==> src/rtl/reset_pkg.sv <==
// Shared FSM state encoding, reset-cause codes and
// helpers for the reset sequencer.
package reset_pkg;

    typedef logic [2:0] state_t;
    typedef logic [1:0] cause_t;

    localparam state_t ST_POR          = 3'd0;
    localparam state_t ST_RUN          = 3'd1;
    localparam state_t ST_DEBOUNCE     = 3'd2;
    localparam state_t ST_HOLD         = 3'd3;
    localparam state_t ST_WAIT_RELEASE = 3'd4;

    localparam cause_t CAUSE_POR    = 2'd0;
    localparam cause_t CAUSE_BUTTON = 2'd1;
    localparam cause_t CAUSE_SW     = 2'd2;

    function automatic int max3(
        input int a,
        input int b,
        input int c
    );
        int m;
        m = (a > b) ? a : b;
        return (m > c) ? m : c;
    endfunction

    function automatic logic [7:0] sat_inc8(
        input logic [7:0] v
    );
        return (v == 8'hFF) ? v : v + 8'd1;
    endfunction

endpackage

==> src/rtl/sync_bit.sv <==
// Two-flop synchronizer for a single asynchronous bit,
// with a parameterized reset value.
module sync_bit #(
    parameter logic RESET_VAL = 1'b1
) (
    input  logic clk,
    input  logic rst_n,
    input  logic d,
    output logic q
);

    logic meta_q, meta_d;
    logic sync_q, sync_d;

    always_comb begin
        meta_d = d;
        sync_d = meta_q;
    end

    always_ff @(posedge clk or negedge rst_n) begin
        if (!rst_n) begin
            meta_q <= RESET_VAL;
            sync_q <= RESET_VAL;
        end else begin
            meta_q <= meta_d;
            sync_q <= sync_d;
        end
    end

    assign q = sync_q;

endmodule

==> src/rtl/reset_seq.sv <==
// Reset sequencer: power-on stretch, debounced button
// and software resets, all sharing one counter.
module reset_seq
    import reset_pkg::*;
#(
    parameter int POR_CYCLES      = 1024,
    parameter int DEBOUNCE_CYCLES = 50000,
    parameter int HOLD_CYCLES     = 256
) (
    input  logic       clk,
    input  logic       reset_,
    input  logic       button_,
    input  logic       sw_reset_req,
    output logic       reset_out_,
    output logic [1:0] reset_cause,
    output logic [7:0] reset_count
);

    localparam int CNT_MAX =
        max3(POR_CYCLES, DEBOUNCE_CYCLES, HOLD_CYCLES);
    localparam int CNT_W = $clog2(CNT_MAX + 1);

    localparam logic [CNT_W-1:0] POR_LAST =
        CNT_W'(POR_CYCLES - 1);
    localparam logic [CNT_W-1:0] DEB_LAST =
        CNT_W'(DEBOUNCE_CYCLES - 1);
    localparam logic [CNT_W-1:0] HOLD_LAST =
        CNT_W'(HOLD_CYCLES);
    localparam logic [CNT_W-1:0] CNT_ONE = CNT_W'(1);

    logic btn_s;

    state_t           state_q, state_d;
    logic [CNT_W-1:0] cnt_q, cnt_d;
    logic             rout_q, rout_d;
    cause_t           cause_q, cause_d;
    logic [7:0]       count_q, count_d;

    logic   hold_go;
    cause_t hold_cause;

    sync_bit #(
        .RESET_VAL(1'b1)
    ) u_btn_sync (
        .clk  (clk),
        .rst_n(reset_),
        .d    (button_),
        .q    (btn_s)
    );

    always_comb begin
        state_d    = state_q;
        cnt_d      = cnt_q;
        rout_d     = rout_q;
        cause_d    = cause_q;
        count_d    = count_q;
        hold_go    = 1'b0;
        hold_cause = CAUSE_SW;

        unique case (state_q)
            ST_POR: begin
                rout_d = 1'b0;
                if (cnt_q == POR_LAST) begin
                    state_d = ST_RUN;
                    cnt_d   = '0;
                    rout_d  = 1'b1;
                end else begin
                    cnt_d = cnt_q + CNT_ONE;
                end
            end
            ST_RUN: begin
                rout_d = 1'b1;
                if (sw_reset_req) begin
                    hold_go    = 1'b1;
                    hold_cause = CAUSE_SW;
                end else if (!btn_s) begin
                    state_d = ST_DEBOUNCE;
                    cnt_d   = CNT_ONE;
                end
            end
            ST_DEBOUNCE: begin
                rout_d = 1'b1;
                // software request outranks a completing debounce
                if (sw_reset_req) begin
                    hold_go    = 1'b1;
                    hold_cause = CAUSE_SW;
                end else if (btn_s) begin
                    state_d = ST_RUN;
                    cnt_d   = '0;
                end else if (cnt_q == DEB_LAST) begin
                    hold_go    = 1'b1;
                    hold_cause = CAUSE_BUTTON;
                end else begin
                    cnt_d = cnt_q + CNT_ONE;
                end
            end
            ST_HOLD: begin
                rout_d = 1'b0;
                if (cnt_q == HOLD_LAST) begin
                    cnt_d = '0;
                    if (btn_s) begin
                        state_d = ST_RUN;
                        rout_d  = 1'b1;
                    end else begin
                        state_d = ST_WAIT_RELEASE;
                    end
                end else begin
                    cnt_d = cnt_q + CNT_ONE;
                end
            end
            ST_WAIT_RELEASE: begin
                rout_d = 1'b0;
                if (btn_s) begin
                    state_d = ST_RUN;
                    rout_d  = 1'b1;
                end
            end
            default: begin
                state_d = ST_POR;
                cnt_d   = '0;
                rout_d  = 1'b0;
            end
        endcase

        // entry edge of HOLD counts as its first low cycle
        if (hold_go) begin
            state_d = ST_HOLD;
            cnt_d   = CNT_ONE;
            rout_d  = 1'b0;
            cause_d = hold_cause;
            count_d = sat_inc8(count_q);
        end
    end

    always_ff @(posedge clk or negedge reset_) begin
        if (!reset_) begin
            state_q <= ST_POR;
            cnt_q   <= '0;
            rout_q  <= 1'b0;
            cause_q <= CAUSE_POR;
            count_q <= 8'd0;
        end else begin
            state_q <= state_d;
            cnt_q   <= cnt_d;
            rout_q  <= rout_d;
            cause_q <= cause_d;
            count_q <= count_d;
        end
    end

    assign reset_out_  = rout_q;
    assign reset_cause = cause_q;
    assign reset_count = count_q;

endmodule

==> config.mk <==
export PLATFORM = asap7
export DESIGN_NAME = reset_seq
export DESIGN_NICKNAME = d
export VERILOG_FILES = /design/src/rtl/reset_pkg.sv /design/src/rtl/sync_bit.sv /design/src/rtl/reset_seq.sv
export SDC_FILE = /design/constraint.sdc
export NUM_CORES = 1
export LEC_CHECK = 0
export BUFFER_PORTS_ARGS = -buffer_cell BUFx2_ASAP7_75t_R
export CAP_MARGIN = 20
export CORE_MARGIN = 1.5
export CORE_UTILIZATION = 45
export CORNER = BC
export DETAILED_ROUTE_END_ITERATION = 10
export GPL_ROUTABILITY_DRIVEN = 0
export SYNTH_ARGS = -nofsm -noshare
export SYNTH_HDL_FRONTEND = slang
export SYNTH_SLANG_ARGS = --single-unit
==> constraint.sdc <==
# times in ps, capacitances in fF
create_clock -name clk -period 460 [get_ports clk]
set_clock_uncertainty 20 [all_clocks]
set_input_delay 23 -clock clk [delete_from_list [all_inputs] [get_ports clk]]
set_output_delay 23 -clock clk [all_outputs]
set_load 0.5 [all_outputs]
* Word level (Yosys, flattened, before mapping) *
Index checks and enable logic that the tools add are counted.

cells by class
  $add $sub $neg = 2
  equal/unequal tests = 15
  mux-type cells = 32
  bitwise gates (word level) = 1
  reductions and logical operators = 5

operators by type and width
  operator                                                                  number
  16-bit two-way mux                                                        8
  16-bit one-hot mux with 5 select lines                                    1
  3-bit two-way mux                                                         8
  16-bit by 1-bit adder with 16-bit output (second input constant)          1
  16-bit by 10-bit == test with 1-bit output (second input constant)        1
  16-bit == test (second input constant)                                    1
  16-bit by 9-bit == test with 1-bit output (second input constant)         1
  3-bit inequality test (second input constant)                             5
  3-bit one-hot mux with 5 select lines                                     1
  5-bit AND reduction                                                       2
  8-bit by 1-bit adder with 8-bit output (second input constant)            1
  8-bit == test (second input constant)                                     1
  1-bit two-way mux                                                         8
  2-bit two-way mux                                                         4
  3-bit by 2-bit == test with 1-bit output (second input constant)          2
  4-bit by 3-bit inequality test with 1-bit output (second input constant)  1
  1-bit one-hot mux with 4 select lines                                     1
  3-bit by 1-bit == test with 1-bit output (second input constant)          1
  3-bit == test (second input constant)                                     1
  3-bit zero test                                                           1
  2-bit inequality test (second input constant)                             1
  1-bit one-hot mux with 2 select lines                                     1
  2-bit AND reduction                                                       1
  2-bit OR reduction                                                        1
  1-bit inverter                                                            1

word-level totals
  register bits after elaboration = 32
  input bits = 4
  output and inout port bits = 11
  logic and storage cells = 62

* Longest topological paths before layout *
Gate-level depths: netlist (run 1).

  depth after elaboration = 7
  depth in mapped cells = 8
  mapped depth without buffers = 6

* Modules after synthesis *
A second synthesis (run 1) with hierarchy kept.

second synthesis, totals
  cell total of the unflattened synthesis = 181
  area total of the unflattened synthesis = 27.046 um2

modules (own cells, without submodules)
  module     instances  cells each  area each (um2)
  reset_seq  1          176         26.098
  sync_bit   1          5           0.948

* Worst setup path after synthesis (run 1) *
No wires, ideal clock.

  path type = register to register
  start = reg cnt_q[0]
  end = reg count_q[3], in the netlist reset_count[3]
  setup time = 15.2 ps
  data arrival time = 224.7 ps
  setup slack = 200.1 ps
  cell stages (with the launch flop) = 8
  buffers on the path = 1
  period minus slack after synthesis = 259.9 ps
  cells stage by stage = DFFASRHQNx1 -> BUFx6f -> OR4x2 -> OR4x1 -> OA33x2 -> OR3x2 -> OR3x2 -> XNOR2x1

on the way
  longest elaborated chain between the ends = 6

RTL lines
  what                                   RTL line          source
  start, declared                        reset_seq.sv:34   logic [CNT_W-1:0] cnt_q, cnt_d;
  start signal, assigned                 reset_seq.sv:144  cnt_q <= cnt_d;
  16-bit == test                         reset_seq.sv:90   end else if (cnt_q == DEB_LAST) begin
  1-bit two-way mux                      reset_seq.sv:90
  1-bit two-way mux                      reset_seq.sv:87   end else if (btn_s) begin
  1-bit two-way mux                      reset_seq.sv:84   if (sw_reset_req) begin
  1-bit one-hot mux with 2 select lines  reset_seq.sv:60   unique case (state_q)
  2-bit AND reduction (no source line)   -
  end signal, assigned                   reset_seq.sv:147  count_q <= count_d;
  end, declared                          reset_seq.sv:37   logic [7:0] count_q, count_d;

Every way passes these cells.
A chain may end at the register's enable or synchronous reset.

* Worst setup path after layout (run 1) *
Same ends and word-level chain as after synthesis.

==> results of run 1 <==
state kept, by name, indices dropped and copies added (netlist names):
signal,flops
state_q,3
reset_out_,1
cnt_q,16
u_btn_sync.meta_q,1
u_btn_sync.q,1
reset_cause,2
reset_count,8
layout make-up:
| type | count | share of cell area |
|---|---|---|
| Clock buffer | 8 | 0.0312 |
| Multi-Input combinational cell | 125 | 0.411 |
| Sequential cell | 32 | 0.377 |
| Inverter | 22 | 0.0299 |
| Tap cell | 56 | 0.0507 |
| Timing Repair Buffer | 25 | 0.0566 |
| Tie cell | 32 | 0.0435 |
path summary, 6_finish.rpt:
path | slack, ps | endpoint | start | cells after the start
setup reg to reg | 173 | reset_count[3] | cnt_q[0] | 6
max in group asynchronous | 369 | reset_count[3] | reset_ | 5
min in group clk | 6 | reset_cause[0] | sw_reset_req | 5
setup / recovery | 173 | reset_count[3] | cnt_q[0] | 6
hold reg to reg | 12 | u_btn_sync.q | u_btn_sync.meta_q | 1
hold / removal | 2 | u_btn_sync.meta_q | reset_ | 5
Yosys cell counts:
master	n
OA211x2	3
AOI211x1	1
DFFASRHQNx1	32
BUFx6f	1
OR2x2	3
OAI21x1	12
OR5x1	1
NOR2x1	3
OA21x2	4
OA33x2	1
OR4x1	8
AND4x1	4
BUFx2	6
AO211x2	1
INVx1	22
AO21x1	5
OR3x4	2
AND2x2	13
TIEHIx1	1
XOR2x2	5
AND3x1	12
OR3x2	3
AOI21x1	1
OA31x2	1
XNOR2x2	4
XNOR2x1	2
OR4x2	2
NAND2x1	14
OR3x1	17
AO33x2	1
AO32x1	1
AO221x1	1
what timing repair did:
item / CTS / global route
hold endpoints to repair: 36 / 0
hold buffers: 11 / 0
resized for setup: 0 / 0
endpoints found under the setup margin: 0 / 0
per-stage QoR:
step                cell area, µm²  setup slack (ps)   util  total power (µW)  instances
floorplan                     28.3               200      -              76.5        218
global placement              30.4               182  0.521              79.8        281
detailed placement            30.4               177  0.521              79.8        281
CTS                           32.2               174  0.552               170        300
global route                  32.2               167  0.552               174        300
finish                        32.2               173  0.552               169        300
cell families (layout without fill, tap and decap cells):
| group | after synthesis | count (layout) |
|---|---|---|
| DFF | 32 | 32 |
| xor gates and xnor gates | 11 | 11 |
| AOI/OAI and AO/OA | 32 | 32 |
| other | 1 | 32 |
| buffers and inverters | 29 | 55 |
| and+or+nand+nor | 82 | 82 |
worst max-delay path, cell delays in order (launching register included):
cell and delay [ps]:
DFFASRHQNx1 65, OR4x2 47, OR4x1 31, OA33x2 38
OR3x2 32, OR3x2 29, XNOR2x1 10
metal layers:
layer	global-route usage	vias up
M7	0	-
M6	0	0
M5	0.0159	0
M4	0.0214	18
M3	0.117	84
M2	0.126	1058
M1	-	721
power by group:
group	switching (µW)	internal [µW]	leakage [µW]
sequential	0.589	70.4	0.00357
combinational	5.88	2.76	0.0131
clock	35.9	53.5	0.000826
total	42.4	127	0.0175
==> reports/qor.yml, run 1 <==
cells_and_area:
  final_nets: 247
  multi_input_area_um2: 13.3
  mostFrequentLayoutCells: "DFFASRHQNx1, TIEHIx1, BUFx2"
  layout-drive-gt1-share: 0.311
  nFillCells: 313
  synthToLayoutAreaGrowth_pct: 19.4
  seq_area_um2: 12.1
  diodes: 0
critical_path:
  cp_max_fo: 8
  end_kind: "flip-flop"
  path_class: "flip-flop to flip-flop"
  crit_arrival_ps: 291
  crit_required_ps: 464
  start_kind: "flip-flop"
power:
  vdd_drop_max_v: 0.00170
  p_per_area_mw_per_mm2: 5250
  cellLeakagePower_uw: 0.0175
yosys:
  synth_fa_ha_area_frac: 0
  synth_area_leaders: "DFFASRHQNx1, OR3x1, OAI21x1, NAND2x1, AND2x2"
  yosys.area.top_type: "DFFASRHQNx1"
  yosys.area_share.simple: 0.281
  synthXorXnorAreaFrac: 0.0665
  synth_compound_area_frac: 0.144
  synth_top_area_frac: 0.450
  ys_ff_latch: 32
  synth_comb_area_leader: "simple AND/OR/NAND/NOR gates"
  avgSynthCellArea_um2: 0.144
  yosysUniqueCellTypes: 32
  yosysSeqAreaShare: 0.450
  syn-instance-count: 187
  synth_warnings: 1
  syn_area_um2: 27.0
min_path:
  hp-class: "input pin to asynchronous set/reset pin"
clocking:
  htreeDepth: 2
  clkLatencyLatePin_ps: 38
  clk_path_buf_depth: 2
  cts_tree: "done"
  cts_buffers: 5
  path_clk_slew_ps: 23
  cts_setup_buffers: 0
  cts_root_buffer: "BUFx2"
  cts_sinks: 32
route:
  post_drt_via_cell_ratio: 6.27
  wl_per_cell_um: 1.66
  wl_m2_um: 194
  vias: 1881
  drc: 0
  drt-total-wl_um: 498
  m3WireLength_um: 255
  drt-initial-drc-count: 36
  top_layer_used: "M5"
  ant_nets: 0
  drt_first_pass_iters: 4
  dr_wl_m4_um: 37
global_route:
  grt_pass1_wl_um: 835
  grt_pass1_vias: 1742
  overflow: 0
  grt_max_degree: 31
  grt.total_usage: 0.0574
placement:
  port_buffers: 14
  hpwl_um: 363
sta:
  finalSetupViolations: 0
  drv_slew: 0
  fin_tns_setup_ps: 0
  fin_worst_hold_slack_ps: 2.15
  clock.fmax_mhz: 3480
  grt_setup_unrepaired: "false"
  slew_headroom: 0.672
  hold_viol_final: 0
  fin_crit_ps: 287
  period_share: 0.624
  worst_pin_slew_ps: 105
die:
  die_height_um: 10.7
  fp-row-count: 28
  start_util: 0.462
  die_area_um2: 115
  coreArea_um2: 58.4
  dieWidth_um: 10.7
  io_pins: 15
run_status:
  status: "finished clean"
job:
  maxCapViolCount: 0
Power figures use the tool's default switching activity.
==> run 2, diff against run 1 <==
==> constraint.sdc (replaced) <==
# times in ps, capacitances in fF
create_clock -name clk -period 270 [get_ports clk]
set_clock_uncertainty 20 [all_clocks]
set_input_delay 13.5 -clock clk [delete_from_list [all_inputs] [get_ports clk]]
set_output_delay 13.5 -clock clk [all_outputs]
set_load 0.5 [all_outputs]
==> run 2 against run 1 <==
Against the previous run: flip-flop and latch count unchanged; critical path depth did not move; largest cell class unchanged; clock-buffer cell count stayed put; via count increased by 3.3%; sequential power is 70% higher; total power is 45% higher; clock power increased by 22%; first-iteration DRC count grew 50%; wire length increased by 2.6%; highest routed layer unchanged; combinational power up 79%; die area stayed put.
==> reports/qor.yml, run 2 (same netlist as run 1, synthesis figures left out) <==
run_status:
  status: "finished clean"
global_route:
  grt.total_usage: 0.0587  # +0.00124
  grt_pass1_wl_um: 866  # +3.7%
  grt_max_degree: 31  # unchanged
  grt_pass1_vias: 1874  # +7.6%
  overflow: 0  # unchanged
critical_path:
  crit_family: "simple AND/OR/NAND/NOR gates"
  path_cells: "OR4x2 -> OR4x1 -> OA33x2 -> OR3x2 -> OR3x2 -> XNOR2x1"
  cp_max_fo: 7  # -1
  cpMostUsedCell: "OR3x2"
  crit_required_ps: 273  # -191 ps
  critPathBufInv: 0  # unchanged
  critPathMaxStageDelay_ps: 50  # -15 ps
  end_kind: "flip-flop"
  crit_arrival_ps: 268  # -23 ps
  slowest_stage: "DFFASRHQNx1"
  path_class: "flip-flop to flip-flop"
  start_kind: "flip-flop"
placement:
  port_buffers: 14  # unchanged
  dp_cells: 293  # +4.3%
  hpwl_um: 376  # +3.5%
cells_and_area:
  largest_reg_flops: 16  # unchanged
  mostFrequentLayoutCells: "BUFx2, DFFASRHQNx1, TIEHIx1"
  diodes: 0  # unchanged
  final_nets: 262  # +6.1%
  top_register: "cnt_q"
  fin_util: 0.568  # +0.0162
  synthToLayoutAreaGrowth_pct: 22.9
  final_cells: 315  # +5.0%
  layout-drive-gt1-share: 0.351  # +0.0399
  nFillCells: 321  # +2.6%
  layout_commonest_cell: "BUFx2"
die:
  die_area_um2: 115  # unchanged
  fp-row-count: 28  # unchanged
  coreArea_um2: 58.4  # unchanged
  io_pins: 15  # unchanged
  die_height_um: 10.7  # unchanged
  start_util: 0.462  # unchanged
  dieWidth_um: 10.7  # unchanged
sta:
  clock.fmax_mhz: 3780  # +8.5%
  drv_slew: 0  # unchanged
  grt_setup_unrepaired: "false"
  worst_pin_slew_ps: 97.0  # -8.03 ps
  period_share: 0.981  # +0.356
  fin_crit_ps: 265  # -22.5 ps
  finalSetupViolations: 0  # unchanged
  slew_headroom: 0.697  # +0.0251
  hold_viol_final: 0  # unchanged
  fin_tns_setup_ps: 0  # unchanged
clocking:
  cts_root_buffer: "BUFx2"
  clk_path_buf_depth: 2  # unchanged
  htreeDepth: 2  # unchanged
  clkLatencyLatePin_ps: 36  # about the same
  path_clk_slew_ps: 22  # -2 ps
  cts_buffers: 5  # unchanged
  cts_tree: "done"
  cts_resized: 0  # unchanged
  cts_sinks: 32  # unchanged
  cts-hold-fix-buffers: 14  # +3
  cts_setup_buffers: 0  # unchanged
route:
  wl_per_cell_um: 1.62  # -2.3%
  ant_nets: 0  # unchanged
  drt-initial-drc-count: 54  # +50%
  post_drt_via_cell_ratio: 6.17  # -1.6%
  drt_first_pass_iters: 3  # -1
  drt-total-wl_um: 511  # +2.6%
  drc: 0  # unchanged
  vias: 1944  # +3.3%
power:
  internal-power_uw: 176  # +39%
  vdd_drop_max_v: 0.00268  # +57%
  seqPwrFrac: 0.493  # +0.073
  swShare: 0.282  # +0.0307
  p_clk_frac: 0.443  # -0.086
  cellLeakagePower_uw: 0.0190  # +8.5%
  combPwrFrac: 0.063  # +0.012
  power.switching_uw: 69.0  # +63%
  p_per_area_mw_per_mm2: 7390  # +41%
min_path:
  hp-class: "input pin to asynchronous set/reset pin"
job:
  maxCapViolCount: 0  # unchanged
-- run 2: cell types whose count changed in the layout (fill, tap and decap cells not counted), sizes merged --
| cell | previous run | this run |
|---|---|---|
| BUF | 33 | 48 |
-- run 2: worst reg2reg max path: cells and delay by family, from the launching register on --
| kind | cells | stage delay (ps) |
|---|---|---|
| XOR/XNOR | 1 | 9 |
| flip-flops | 1 | 50 |
| AND/OR/NAND/NOR | 4 | 136 |
| AO/OA/AOI/OAI | 1 | 37 |
-- run 2: layout make-up --
class,instances,area (µm²),area share
tap,56,1.63,0.0493
timing repair buffer,40,3.09,0.0932
sequential,32,12.1,0.366
clock buffer,8,0.685,0.0207
multi-input combinational,125,13.3,0.400
inverter,22,0.962,0.0290
tie,32,1.40,0.0422
-- run 2: layer usage --
metal / GRT usage / vias to the layer above / routed length [µm] / part of all wire
M6: 0 / 0 / 0 / 0
M7: 0 / - / 0 / 0
M1: - / 749 / - / -
M2: 0.129 / 1081 / 199 / 0.39
M3: 0.118 / 98 / 255 / 0.50
M5: 0.0166 / 0 / 11 / 0.022
M4: 0.0225 / 16 / 45 / 0.088
-- run 2: power by group through the flow --
stage | logic [µW] | registers (µW) | clock network (µW)
final | 15.5 | 121 | 109
after CTS | 15.4 | 121 | 110
after detailed placement | 11.2 | 125 | 0
after floorplan | 5.73 | 125 | 0
after global routing | 16.7 | 121 | 115
after global placement | 11.1 | 125 | 0
-- run 2: final timing paths --
kind,slack [ps],to,start,cells past startpoint
setup / recovery,5,reset_count[3],cnt_q[3],6
hold / removal,6,u_btn_sync.meta_q,reset_,6
setup reg to reg,5,reset_count[3],cnt_q[3],6
hold reg to reg,12,u_btn_sync.q,u_btn_sync.meta_q,1
max in group asynchronous,179,reset_count[7],reset_,6
min in group clk,7,reset_cause[1],sw_reset_req,5
-- run 2: per-stage QoR --
| stage | total power [µW] | area, µm² | hold slack (ps) | worst slack [ps] |
|---|---|---|---|---|
| detailed placement | 136 | 31.4 | -5.29 | 8.02 |
| CTS | 247 | 33.2 | 5.53 | 4.98 |
| global route | 252 | 33.2 | 6.77 | 0.253 |
| finish | 245 | 33.2 | 6.01 | 5.21 |
| floorplan | 130 | 28.3 | -32.3 | 10.1 |
| global placement | 136 | 31.4 | -5.39 | 11.6 |
==> run 3, diff against run 2 <==
--- a/config.mk
+++ b/config.mk
@@ -14,4 +14,6 @@
 export GPL_ROUTABILITY_DRIVEN = 0
 export SYNTH_ARGS = -nofsm -noshare
 export SYNTH_HDL_FRONTEND = slang
+export SYNTH_HIERARCHICAL = 1
+export SYNTH_MINIMUM_KEEP_SIZE = 0
 export SYNTH_SLANG_ARGS = --single-unit
==> run 3 against run 2 <==
Against the previous run: sequential share of layout area is 0.68 points lower; hold slack lost 3.1 ps; first-iteration DRC count fell by 35%; non-clock buffer count increased by 6; total power increased to 3.2 times the previous value; combinational power grew to 28 times the previous value; core utilization is 1.1 points higher; flip-flop and latch count unchanged; wire length decreased by 6.1%; critical path type unchanged; worst setup slack better by 1.5 ps; register-to-register slack improved by 2 ps; cell count fell by 0.32%.
==> reports/qor.yml, run 3 <==
yosys:
  syn_area_um2: 27.0  # +0.27%
  yosysUniqueCellTypes: 36  # +13%
  synth.most_common_cell: "DFFASRHQNx1"
  synth_common_cells: "DFFASRHQNx1, INVx1, AND2x2, AND3x1, OAI21x1"
  yosys.area.top_type: "DFFASRHQNx1"
  async_flop_share: 1.00  # unchanged
  ys_ff_latch: 32  # unchanged
  synthFlopType: "DFFASRHQNx1"
  avgSynthCellArea_um2: 0.149  # +3.6%
  syn-instance-count: 181  # -3.2%
  yosysSeqAreaShare: 0.449  # -0.00121
  synth_area_leaders: "DFFASRHQNx1, AND2x2, OAI21x1, XNOR2x2, XOR2x2"
  synth_warnings: 33  # +32
  synth_top_area_frac: 0.449  # -0.00121
power:
  vdd_drop_max_v: 0.00497  # +86%
  p_per_area_mw_per_mm2: 23100  # +210%
  cellLeakagePower_uw: 0.0182  # -4.4%
  p_total_uw: 782  # +220%
die:
  coreArea_um2: 58.4  # unchanged
  die_height_um: 10.8  # about the same
  start_util: 0.463  # +0.00125
  die_area_um2: 116  # +0.19%
  dieWidth_um: 10.8  # about the same
  fp-row-count: 28  # unchanged
  io_pins: 15  # unchanged
cells_and_area:
  layout-drive-gt1-share: 0.384  # +0.0324
  synthToLayoutAreaGrowth_pct: 24.9
  diodes: 0  # unchanged
  top_register: "cnt_q"
  multi_input_area_um2: 13.2  # -0.11%
  largest_reg_flops: 16  # unchanged
  nFillCells: 310  # -3.4%
  seq_area_um2: 12.1  # unchanged
  mostFrequentLayoutCells: "BUFx2, DFFASRHQNx1, TIEHIx1"
  final_nets: 261  # -0.38%
  final_cells: 314  # -0.32%
route:
  post_drt_via_cell_ratio: 5.99  # -3.0%
  dr_wl_m4_um: 30  # -33%
  drc: 0  # unchanged
  drt-total-wl_um: 480  # -6.1%
  vias: 1880  # -3.3%
  m3WireLength_um: 245  # -3.9%
  drt_first_pass_iters: 2  # -1
  wl_per_cell_um: 1.53  # -5.8%
  ant_nets: 0  # unchanged
  wl_m2_um: 193  # -3.0%
  drt-initial-drc-count: 35  # -35%
sta:
  hold_viol_final: 0  # unchanged
  drv_slew: 0  # unchanged
  fin_tns_setup_ps: 0  # unchanged
  finalSetupViolations: 0  # unchanged
  period_share: 0.975  # -0.00562
  setup_slack_ps: 6.73  # +1.52 ps
  worst_pin_slew_ps: 111  # +13.9 ps
  slew_headroom: 0.653  # -0.0435
  fin_crit_ps: 263  # -1.52 ps
  clock.fmax_mhz: 3800  # +0.58%
  grt_setup_unrepaired: "false"
clocking:
  cts_sinks: 32  # unchanged
  cts_root_buffer: "BUFx2"
  cts_resized: 0  # unchanged
  cts_setup_buffers: 0  # unchanged
  path_clk_slew_ps: 23  # about the same
  clk_path_buf_depth: 2  # unchanged
  cts_tree: "done"
  htreeDepth: 2  # unchanged
  clkLatencyLatePin_ps: 38  # about the same
  cts_buffers: 5  # unchanged
run_status:
  status: "finished clean"
critical_path:
  path_cells: "OR5x1 -> OR3x2 -> OR5x1 -> OR3x1 -> XOR2x2 -> AND2x4"
  crit_arrival_ps: 268  # about the same
  critPathMaxStageDelay_ps: 56  # +6 ps
  start_kind: "flip-flop"
  end_kind: "flip-flop"
  cp_max_fo: 7  # unchanged
  cpMostUsedCell: "OR5x1"
  slowest_stage: "DFFASRHQNx1"
  path_class: "flip-flop to flip-flop"
  crit_required_ps: 275  # +2 ps
global_route:
  grt.total_usage: 0.0543  # -0.00436
  grt_pass1_wl_um: 808  # -6.7%
  grt_max_degree: 33  # +6.5%
  overflow: 0  # unchanged
  grt_pass1_vias: 1794  # -4.3%
job:
  maxCapViolCount: 0  # unchanged
placement:
  port_buffers: 14  # unchanged
  dp_cells: 294  # +0.34%
  hpwl_um: 360  # -4.2%
  place_ws_ps: 10.4  # +2.36 ps
min_path:
  hp-class: "input pin to asynchronous set/reset pin"
[run 3: layout make-up]
type,count,area share
inverter,20,0.0276
timing repair buffer,46,0.110
clock buffer,7,0.0199
tie,32,0.0414
clock inverter,1,0.00216
multi-input combinational,120,0.392
sequential,32,0.359
tap,56,0.0483
[run 3: final timing paths]
| check | startpoint | slack (ps) | to | cells after the start |
|---|---|---|---|---|
| worst max register to register | cnt_q[1] | 7 | cnt_q[15] | 6 |
| min in group clk | button_ | 12 | u_btn_sync/meta_q | 6 |
| worst min register to register | u_btn_sync/meta_q | 15 | u_btn_sync/q | 1 |
| max in group asynchronous | reset_ | 174 | u_btn_sync/q | 4 |
| worst min-delay path | reset_ | 3 | reset_count[4] | 4 |
| worst max-delay path | cnt_q[1] | 7 | cnt_q[15] | 6 |
[run 3: cells by family after synthesis]
family | after synthesis | synth area share
compound gates | 29 | 0.128
simple gates | 76 | 0.272
other cells | 2 | 0.00323
buf+inv | 27 | 0.0588
flops | 32 | 0.449
xor+xnor | 15 | 0.0895
[run 3: power breakdown]
group          switching, µW  total, µW  internal (µW)
Combinational            208        431            222
Clock                   62.5        119           56.5
Sequential              41.4        232            191
Total                    312        782            470
[run 3: layer usage]
layer,track usage,part of all wire,vias up
M2,0.121,0.40,1054
M7,0,0,-
M4,0.0175,0.063,12
M5,0.0170,0.021,0
M3,0.109,0.51,74
M6,0,0,0
M1,-,-,740
[run 3: what timing repair did]
item,CTS,global route
hold buffers,12,0
setup endpoints to repair,0,0
hold endpoints to repair,35,0
[run 3: per-stage QoR]
stage	area (µm²)	hold WS (ps)	util
6_report	33.8	2.90	0.579
5_1_grt	33.8	5.93	0.579
4_1_cts	33.8	5.16	0.579
3_5_place_dp	32.2	-5.16	0.551
3_3_place_gp	32.2	-5.27	0.551
2_1_floorplan	28.4	-32.3	-
[run 3: critical path: cells and delay by family (launching register included)]
kind,cells,cell delay [ps]
xor+xnor,1,26
flops,1,56
simple gates,5,148
